<file path="src/rtl/rr_arb_mux.sv">
// Round-robin / fixed-priority N:1 arbiter feeding a single registered output stage.
// Downstream backpressure stalls arbitration; the output word holds until accepted.
module rr_arb_mux #(
  parameter int unsigned WIDTH = 16,
  parameter int unsigned NCH   = 5,
  localparam int unsigned SELW = (NCH > 2) ? $clog2(NCH) : 1
) (
  input  logic                   clk,
  input  logic                   reset,
  input  logic                   io_mode,
  input  logic [NCH-1:0]         io_in_valid,
  output logic [NCH-1:0]         io_in_ready,
  input  logic [NCH*WIDTH-1:0]   io_in_bits,
  output logic                   io_out_valid,
  input  logic                   io_out_ready,
  output logic [WIDTH-1:0]       io_out_bits,
  output logic [SELW-1:0]        io_out_sel
);

  logic            load_en;
  logic            any_valid;
  logic            xfer;
  logic [SELW-1:0] ptr;
  logic [SELW-1:0] grant;
  logic [SELW-1:0] low_idx;
  logic [SELW-1:0] hi_idx;
  logic            found_lo;
  logic            found_hi;
  logic [WIDTH-1:0] grant_bits;

  // Lowest valid index overall, and lowest valid index strictly above ptr.
  // Round-robin takes the latter when present, otherwise wraps to the former.
  always_comb begin
    found_lo = 1'b0;
    found_hi = 1'b0;
    low_idx  = '0;
    hi_idx   = '0;
    for (int i = 0; i < int'(NCH); i++) begin
      if (io_in_valid[i]) begin
        if (!found_lo) begin
          low_idx  = SELW'(i);
          found_lo = 1'b1;
        end
        if (!found_hi && (SELW'(i) > ptr)) begin
          hi_idx   = SELW'(i);
          found_hi = 1'b1;
        end
      end
    end
  end

  always_comb begin
    any_valid = found_lo;
    grant     = (io_mode || !found_hi) ? low_idx : hi_idx;
    load_en   = !io_out_valid || io_out_ready;
    xfer      = !reset && load_en && any_valid;
  end

  // One-hot ready on the granted channel only.
  always_comb begin
    io_in_ready = '0;
    for (int i = 0; i < int'(NCH); i++) begin
      io_in_ready[i] = xfer && (grant == SELW'(i));
    end
  end

  always_comb begin
    grant_bits = '0;
    for (int i = 0; i < int'(NCH); i++) begin
      if (grant == SELW'(i)) begin
        grant_bits = io_in_bits[i*WIDTH +: WIDTH];
      end
    end
  end

  // Output stage and round-robin pointer; ptr resets to the last channel so channel 0 goes first.
  always_ff @(posedge clk) begin
    if (reset) begin
      io_out_valid <= 1'b0;
      io_out_bits  <= '0;
      io_out_sel   <= '0;
      ptr          <= SELW'(NCH - 1);
    end else if (load_en) begin
      if (any_valid) begin
        io_out_valid <= 1'b1;
        io_out_bits  <= grant_bits;
        io_out_sel   <= grant;
        ptr          <= grant;
      end else begin
        io_out_valid <= 1'b0;
      end
    end
  end

endmodule

</file>
<file path="config.mk">
export PLATFORM = ihp-sg13g2
export DESIGN_NAME = rr_arb_mux
export DESIGN_NICKNAME = d
export VERILOG_FILES = /design/src/rtl/rr_arb_mux.sv
export SDC_FILE = /design/constraint.sdc
export NUM_CORES = 1
export LEC_CHECK = 0
export BUFFER_PORTS_ARGS = -buffer_cell sg13g2_buf_4
export CAP_MARGIN = 20
export CORE_MARGIN = 35
export CORE_UTILIZATION = 30
export CTS_CLUSTER_DIAMETER = 30
export DETAILED_ROUTE_END_ITERATION = 12
export HOLD_SLACK_MARGIN = 0.1
export SLEW_MARGIN = 15
export SYNTH_ARGS = -nofsm -noshare
export SYNTH_HDL_FRONTEND = slang
export SYNTH_SLANG_ARGS = --single-unit
</file>
<file path="constraint.sdc">
create_clock -name clk -period 4.45 [get_ports clk]
set_clock_uncertainty 0.15 [all_clocks]
set_input_delay 0.6675 -clock clk [delete_from_list [all_inputs] [get_ports clk]]
set_output_delay 0.6675 -clock clk [all_outputs]
set_load 0.03 [all_outputs]
</file>
==> run_summary.xml, run 1 <==
<?xml version="1.0" encoding="UTF-8"?>
<metrics>
  <group name="outcome">
    <metric name="outcome" unit="">completed</metric>
  </group>
  <group name="routing">
    <metric name="drc" unit="">0</metric>
    <metric name="metal4_wirelength" unit="um">560</metric>
    <metric name="wire_per_inst" unit="um">34.0</metric>
    <metric name="wl_metal2" unit="um">6990</metric>
    <metric name="wirelength" unit="um">13800</metric>
    <metric name="initialDrtViolationCount" unit="">77</metric>
    <metric name="dr_total_vias" unit="">2468</metric>
    <metric name="routed_via_density" unit="">6.09</metric>
    <metric name="firstDrtPassIters" unit="">4</metric>
    <metric name="metal3WireLength" unit="um">6240</metric>
    <metric name="drtAntennaViolNets" unit="">0</metric>
  </group>
  <group name="clock_tree">
    <metric name="postCtsSetupBuffers" unit="">0</metric>
    <metric name="clk_root_buffer_cell" unit="">buf_4</metric>
    <metric name="tritoncts" unit="">done</metric>
    <metric name="cts.clk_slew.worst_paths" unit="ns">0.04</metric>
    <metric name="cts_max_path_buffers" unit="">2</metric>
    <metric name="clock-sinks" unit="">21</metric>
    <metric name="htree_num_levels" unit="">2</metric>
    <metric name="cts_buffers" unit="">5</metric>
    <metric name="clock_latency" unit="ns">0.20</metric>
    <metric name="cts_resized" unit="">0</metric>
    <metric name="cts.hold.buffers_added" unit="">0</metric>
  </group>
  <group name="layout">
    <metric name="finalInstanceArea" unit="sq mm">0.00528</metric>
    <metric name="layout-drive-gt1-share" unit="%">32.6</metric>
    <metric name="post-route-util" unit="%">45.8</metric>
    <metric name="n_diodes" unit="">0</metric>
    <metric name="area_growth_syn_to_layout" unit="%">48.0</metric>
    <metric name="nNetsFinal" unit="">493</metric>
  </group>
  <group name="critical_path">
    <metric name="worst-endpoint-required" unit="ns">3.63</metric>
    <metric name="critical_path.startpoint_type" unit="">input port</metric>
    <metric name="crit_arrival" unit="ns">1.85</metric>
    <metric name="timing.critical_path.to_type" unit="">output port</metric>
    <metric name="timing_worst_setup_path_type" unit="">input port to output port</metric>
    <metric name="crit_path_max_fanout" unit="">7</metric>
  </group>
  <group name="global_route">
    <metric name="grt_first_pass_wirelength" unit="um">19300</metric>
    <metric name="grt_max_degree" unit="">9</metric>
    <metric name="gr-total-overflow" unit="">0</metric>
    <metric name="antenna_violations_before_repair" unit="">0</metric>
    <metric name="track_usage" unit="%">5.61</metric>
    <metric name="grt_pass1_vias" unit="">2529</metric>
  </group>
  <group name="floorplanning">
    <metric name="die_y" unit="um">179</metric>
    <metric name="number_of_tap_instances" unit="">0</metric>
    <metric name="placementRows" unit="">28</metric>
    <metric name="fp.dieW" unit="um">179</metric>
    <metric name="floorplan_die_area" unit="sq mm">0.0321</metric>
    <metric name="effective_utilization_at_floorplan" unit="%">30.9</metric>
    <metric name="floorplan.io_pins" unit="">114</metric>
    <metric name="core" unit="sq mm">0.0115</metric>
  </group>
  <group name="hold_path">
    <metric name="timing.hold.worst.class" unit="">register to register</metric>
  </group>
  <group name="timing">
    <metric name="drv_slew" unit="">0</metric>
    <metric name="rsz0062_at_grt" unit="">no</metric>
    <metric name="hold_viol_final" unit="">0</metric>
    <metric name="fin_crit_sh" unit="%">60.0</metric>
    <metric name="slew-limit-headroom" unit="%">87.1</metric>
    <metric name="tightestPinTransition" unit="ns">0.324</metric>
    <metric name="fmax" unit="MHz">374</metric>
    <metric name="report.final.setup_viol" unit="">0</metric>
    <metric name="setup_slack" unit="ns">1.78</metric>
    <metric name="setup-tns-final" unit="ns">0</metric>
    <metric name="fanout_violations" unit="">0</metric>
    <metric name="finalCriticalPeriod" unit="ns">2.67</metric>
  </group>
  <group name="synthesis">
    <metric name="synth.ff_latch_count" unit="">21</metric>
    <metric name="netlist_area" unit="sq mm">0.00357</metric>
    <metric name="synth_top_area_share" unit="%">28.8</metric>
    <metric name="seq_area_frac_synth" unit="%">28.8</metric>
    <metric name="yosys_warnings" unit="">1</metric>
    <metric name="synthCells" unit="">264</metric>
    <metric name="netlist_top_cells_area" unit="">dfrbpq_1 29%, nand4_1 15%, a221oi_1 6.9%, a22oi_1 5.8%, and2_1 4.8%</metric>
    <metric name="post_synth.cell_area_avg" unit="sq um">13.5</metric>
    <metric name="synth.distinct_cells" unit="">30</metric>
    <metric name="synth_area_leader" unit="">dfrbpq_1</metric>
  </group>
  <group name="power_and_ir_drop">
    <metric name="pwr_density_cell" unit="mW/mm^2">107</metric>
    <metric name="p_leak" unit="nW">420</metric>
    <metric name="irDropWorstVdd" unit="V">0.00232</metric>
  </group>
  <group name="placement">
    <metric name="placed_area" unit="sq mm">0.00519</metric>
    <metric name="preCtsSetupSlack" unit="ns">1.79</metric>
    <metric name="port_buffer_count" unit="">113</metric>
    <metric name="routabilityCongestion" unit="">0.582</metric>
    <metric name="dp.final_hpwl" unit="um">12100</metric>
  </group>
  <group name="flow_run">
    <metric name="maxCapViolations" unit="">0</metric>
  </group>
</metrics>
synthesized netlist by cell type, drive strengths merged:
cell type	n
nand4	48
buf	29
nand2	22
a21oi	21
dfrbpq	21
inv	21
a22oi	19
and2	19
a221oi	17
nand2b	6
nor2	6
nor2b	6
mux2	5
nor3	5
o21ai	5
or2	4
a21o	3
nand3	2
and3	1
and4	1
or3	1
or4	1
tiehi	1
worst paths after layout:
path                       start               to  slack [ns]  depth (start not counted)
hold / removal    io_out_bits[7]   io_out_bits[7]        0.16                          2
setup reg to reg   io_out_sel[1]  io_out_bits[15]        2.55                          7
setup / recovery  io_in_valid[1]   io_in_ready[3]        1.78                          7
hold reg to reg   io_out_bits[7]   io_out_bits[7]        0.16                          2
routing by layer:
| layer | part of all wire (%) | up-vias | GRT usage (%) |
|---|---|---|---|
| Metal1 | - | 1261 | - |
| Metal2 | 51 | 1130 | 13.8 |
| Metal3 | 45 | 77 | 8.98 |
| Metal4 | 4.1 | 0 | 0.223 |
| Metal5 | 0 | - | 0 |
worst max-delay path: stages:
cell and delay (ns):
buf_4 0.07, nor2b_1 0.08, o21ai_1 0.28, a21o_2 0.24, mux2_1 0.29, and2_1 0.13, buf_4 0.09
final cells by class:
class                           count  area (sq um)
Clock buffer                        5          72.6
Clock inverter                      3          16.3
Fill cell                         749          6250
Inverter                           21           114
Multi-Input combinational cell    192          2040
Sequential cell                    21          1030
Tie cell                           21           152
Timing Repair Buffer              142          1850
cells in the final DEF (no fill, tap or decap), types with 9 or more instances in the layout:
| cell | synthesis | final |
|---|---|---|
| dfrbpq_1 | 21 | 21 |
| tiehi | 1 | 21 |
| a21oi_1 | 12 | 12 |
| nand2_1 | 22 | 22 |
| and2_1 | 19 | 19 |
| a221oi_1 | 17 | 17 |
| buf_1 | 14 | 29 |
| inv_1 | 21 | 24 |
| a21oi_2 | 9 | 9 |
| buf_4 | 2 | 118 |
| a22oi_1 | 19 | 19 |
| nand4_1 | 48 | 48 |
cell families (layout without fill, tap and decap cells):
logic type	count (synthesis)	in the layout	synth area share, %
flops	21	21	28.8
other cells	1	21	0.203
buf+inv	50	171	13.6
simple gates	122	122	32.9
compound gates	65	65	21.9
mux	5	5	2.54
power breakdown:
group	internal [mW]	total (mW)	switching [mW]
Clock	0.0436	0.0925	0.0486
Sequential	0.276	0.284	0.00782
Combinational	0.0918	0.189	0.0972
state kept, by name, indices dropped and copies added (netlist names):
signal        count
io_out_bits      16
io_out_sel        3
io_out_valid      1
ptr               1
through the flow:
step	instances	hold slack, ns	total power [mW]
floorplan	284	0.221	0.394
global placement	397	0.142	0.476
detailed placement	397	0.149	0.478
CTS	405	0.164	0.572
global route	405	0.176	0.595
finish	405	0.161	0.566
(Power assumes the default switching activity.)
==> run 2: changes to the inputs <==
Settings changed: ABC_AREA set to 1.
Clock period 4.45 ns to 2.3 ns, I/O delays scaled along.
==> run_summary.xml, run 2 <==
<?xml version="1.0" encoding="UTF-8"?>
<metrics>
  <group name="outcome">
    <metric name="outcome" unit="">completed</metric>
  </group>
  <group name="timing">
    <metric name="worst_hold_margin" unit="ns">0.145</metric>
    <metric name="fmax" unit="MHz">481</metric>
    <metric name="finalCriticalPeriod" unit="ns">2.08</metric>
    <metric name="drv_slew" unit="">0</metric>
    <metric name="tightestPinTransition" unit="ns">0.291</metric>
    <metric name="rsz0062_at_grt" unit="">no</metric>
    <metric name="fin_crit_sh" unit="%">90.3</metric>
    <metric name="report.final.setup_viol" unit="">0</metric>
    <metric name="fanout_violations" unit="">0</metric>
    <metric name="setup-tns-final" unit="ns">0</metric>
    <metric name="slew-limit-headroom" unit="%">88.4</metric>
    <metric name="hold_viol_final" unit="">0</metric>
  </group>
  <group name="placement">
    <metric name="dp.final_hpwl" unit="um">11100</metric>
    <metric name="routabilityCongestion" unit="">0.586</metric>
    <metric name="placed_cells" unit="">412</metric>
    <metric name="port_buffer_count" unit="">113</metric>
  </group>
  <group name="power_and_ir_drop">
    <metric name="power_switching_share" unit="%">28.6</metric>
    <metric name="p_seq_share" unit="%">50.1</metric>
    <metric name="pwr_density_cell" unit="mW/mm^2">224</metric>
    <metric name="power.share.clock" unit="%">15.7</metric>
    <metric name="intPower" unit="uW">803</metric>
    <metric name="p_sw" unit="uW">321</metric>
    <metric name="combPwrFrac" unit="%">34.3</metric>
    <metric name="p_leak" unit="nW">343</metric>
    <metric name="irDropWorstVdd" unit="V">0.00193</metric>
    <metric name="totalPowerFinal" unit="mW">1.12</metric>
  </group>
  <group name="clock_tree">
    <metric name="cts_buffers" unit="">5</metric>
    <metric name="postCtsSetupBuffers" unit="">0</metric>
    <metric name="cts.clk_slew.worst_paths" unit="ns">0.05</metric>
    <metric name="tritoncts" unit="">done</metric>
    <metric name="cts.hold.buffers_added" unit="">0</metric>
    <metric name="clock_latency" unit="ns">0.19</metric>
    <metric name="cts_max_path_buffers" unit="">2</metric>
    <metric name="cts_resized" unit="">0</metric>
    <metric name="clock-sinks" unit="">21</metric>
    <metric name="htree_num_levels" unit="">2</metric>
    <metric name="clk_root_buffer_cell" unit="">buf_4</metric>
  </group>
  <group name="layout">
    <metric name="post-route-util" unit="%">50.3</metric>
    <metric name="top_regs" unit="">io_out_bits x16, io_out_sel x3</metric>
    <metric name="layout_common_cells" unit="">118 x buf_4, 66 x nand2_1, 46 x nand3_1</metric>
    <metric name="max_flop_register" unit="">io_out_bits</metric>
    <metric name="number_of_flip_flops_under_the_largest_register_name" unit="">16</metric>
    <metric name="n_diodes" unit="">0</metric>
    <metric name="area_growth_syn_to_layout" unit="%">61.1</metric>
    <metric name="layout.cells.non_filler" unit="">420</metric>
    <metric name="nNetsFinal" unit="">508</metric>
    <metric name="layout-drive-gt1-share" unit="%">32.1</metric>
    <metric name="mostFrequentLayoutCell" unit="">buf_4</metric>
    <metric name="fillerInstances" unit="">626</metric>
  </group>
  <group name="synthesis">
    <metric name="yosys_warnings" unit="">1</metric>
    <metric name="netlist_area" unit="sq mm">0.00312</metric>
    <metric name="netlist_top_cells_area" unit="">dfrbpq_1 33%, nand2_1 15%, nand3_1 13%, a21oi_1 11%, nor2_1 6.3%</metric>
    <metric name="synth.ff_latch_count" unit="">21</metric>
    <metric name="synthCells" unit="">272</metric>
    <metric name="post_synth.cell_area_avg" unit="sq um">11.5</metric>
    <metric name="synth_top_area_share" unit="%">33.0</metric>
    <metric name="seq_area_frac_synth" unit="%">33.0</metric>
    <metric name="yosys.area_share.xor_xnor" unit="%">0</metric>
    <metric name="dominantRegCellSynth" unit="">dfrbpq_1</metric>
    <metric name="synthMostInstantiatedCell" unit="">nand2_1</metric>
    <metric name="synth.distinct_cells" unit="">21</metric>
    <metric name="synth-compound-area-share" unit="%">17.1</metric>
    <metric name="synth-simple-area-share" unit="%">43.1</metric>
    <metric name="synth_comb_area_leader" unit="">simple AND/OR/NAND/NOR gates</metric>
    <metric name="synth_area_leader" unit="">dfrbpq_1</metric>
    <metric name="yosys-mux-area-fraction" unit="%">0</metric>
    <metric name="synth.top_cells.by_count" unit="">66 x nand2_1, 46 x nand3_1, 37 x a21oi_1, 27 x nor2_1, 21 x dfrbpq_1</metric>
  </group>
  <group name="global_route">
    <metric name="antenna_violations_before_repair" unit="">0</metric>
    <metric name="track_usage" unit="%">5.79</metric>
    <metric name="grt_pass1_vias" unit="">2417</metric>
    <metric name="grt_max_degree" unit="">9</metric>
    <metric name="gr-total-overflow" unit="">0</metric>
    <metric name="grt_first_pass_wirelength" unit="um">18200</metric>
  </group>
  <group name="flow_run">
    <metric name="maxCapViolations" unit="">0</metric>
  </group>
  <group name="routing">
    <metric name="metal4_wirelength" unit="um">163</metric>
    <metric name="wirelength" unit="um">12700</metric>
    <metric name="routed_via_density" unit="">5.30</metric>
    <metric name="wire_per_inst" unit="um">30.2</metric>
    <metric name="drtAntennaViolNets" unit="">0</metric>
    <metric name="metal3WireLength" unit="um">5920</metric>
    <metric name="wl_metal2" unit="um">6600</metric>
    <metric name="firstDrtPassIters" unit="">4</metric>
    <metric name="dr_total_vias" unit="">2228</metric>
    <metric name="initialDrtViolationCount" unit="">139</metric>
    <metric name="drc" unit="">0</metric>
  </group>
  <group name="floorplanning">
    <metric name="core" unit="sq mm">0.0100</metric>
    <metric name="fp.dieW" unit="um">172</metric>
    <metric name="effective_utilization_at_floorplan" unit="%">31.2</metric>
    <metric name="number_of_tap_instances" unit="">0</metric>
    <metric name="die_y" unit="um">172</metric>
    <metric name="floorplan.io_pins" unit="">114</metric>
    <metric name="placementRows" unit="">26</metric>
    <metric name="floorplan_die_area" unit="sq mm">0.0296</metric>
  </group>
  <group name="critical_path">
    <metric name="reg2reg_slack" unit="ns">0.40</metric>
    <metric name="critical_path.startpoint_type" unit="">register</metric>
    <metric name="crit_arrival" unit="ns">1.58</metric>
    <metric name="r2r_start" unit="">ptr[2]</metric>
    <metric name="reg2reg_to" unit="">io_out_bits[5]</metric>
    <metric name="timing_worst_setup_path_type" unit="">register to output port</metric>
    <metric name="crit_path_max_fanout" unit="">8</metric>
    <metric name="timing.critical_path.to_type" unit="">output port</metric>
    <metric name="worstRegToRegCells" unit="">12</metric>
    <metric name="worst-endpoint-required" unit="ns">1.80</metric>
  </group>
  <group name="hold_path">
    <metric name="worst_hold_startpoint" unit="">reset</metric>
    <metric name="hold-path-cell-count" unit="">2</metric>
    <metric name="timing.hold.worst_endpoint" unit="">io_out_valid</metric>
    <metric name="timing.hold.worst.class" unit="">input port to register</metric>
  </group>
</metrics>
[run 2: cell types whose count changed in the layout (fill, tap and decap cells not counted), sizes merged, moves of 4 or more]
| cell | change |
|---|---|
| nand2 | +58 |
| nand4 | -48 |
| nand3 | +44 |
| nor2 | +23 |
| a22oi | -18 |
| and2 | -17 |
| a21oi | +16 |
| a221oi | -16 |
| o21ai | +14 |
| inv | -8 |
| buf | -6 |
| mux2 | -5 |
| nor2b | -5 |
| nand2b | -4 |
[run 2: power by group through the flow]
stage          Clock, mW  Combinational [mW]  Sequential, mW
2_1_floorplan          0               0.159           0.598
3_3_place_gp           0               0.383           0.568
6_report           0.176               0.385           0.563
4_1_cts            0.184               0.389           0.563
3_5_place_dp           0               0.387           0.570
5_1_grt            0.197               0.423           0.566
[run 2: routing by layer]
layer | part of all wire (%) | vias to the layer above | track usage [%]
Metal5 | 0.032 | - | 0
Metal4 | 1.3 | 2 | 0
Metal3 | 47 | 32 | 10.0
Metal2 | 52 | 1001 | 13.5
Metal1 | - | 1193 | -
[run 2: through the flow]
| stage | area, sq um | worst slack [ns] |
|---|---|---|
| detailed placement | 4940 | 0.255 |
| floorplan | 3270 | 0.461 |
| global route | 5030 | 0.0377 |
| CTS | 5030 | 0.191 |
| global placement | 4940 | 0.282 |
| finish | 5030 | 0.222 |
[run 2: logic make-up (layout without fill, tap and decap cells)]
group,count (synthesis),in the layout
AO/OA/AOI/OAI,58,58
other,1,21
flip-flops,21,21
buffers and inverters,29,157
AND/OR/NAND/NOR,163,163
[run 2: layout make-up]
| cell class | instances | area, sq um | share of cell area (%) |
|---|---|---|---|
| clock buffer | 5 | 72.6 | 1.44 |
| clock inverter | 3 | 16.3 | 0.325 |
| inverter | 13 | 70.8 | 1.41 |
| multi-input combinational | 221 | 1880 | 37.4 |
| sequential | 21 | 1030 | 20.5 |
| tie | 21 | 152 | 3.03 |
| timing repair buffer | 136 | 1810 | 35.9 |
[run 2: worst max path at each step]
stage                         startpoint              to  slack [ns]  cells after the start
after global placement           io_mode  io_in_ready[3]        0.28                     10
after detailed placement         io_mode  io_out_bits[3]        0.25                     13
final                             ptr[2]  io_in_ready[2]        0.22                      9
after CTS                         ptr[2]  io_in_ready[2]        0.19                      9
after global routing              ptr[2]  io_in_ready[2]        0.04                      9
after floorplan           io_in_valid[1]  io_in_ready[0]        0.46                     11
[run 2: critical path, cell delays in order, from the launching register on]
cell and delay (ns):
dfrbpq_1 0.23, inv_1 0.07, nand3_1 0.18, a221oi_1 0.19
inv_1 0.07, nand2_2 0.09, buf_1 0.20, nand2_1 0.15
nor2_1 0.09, buf_4 0.13
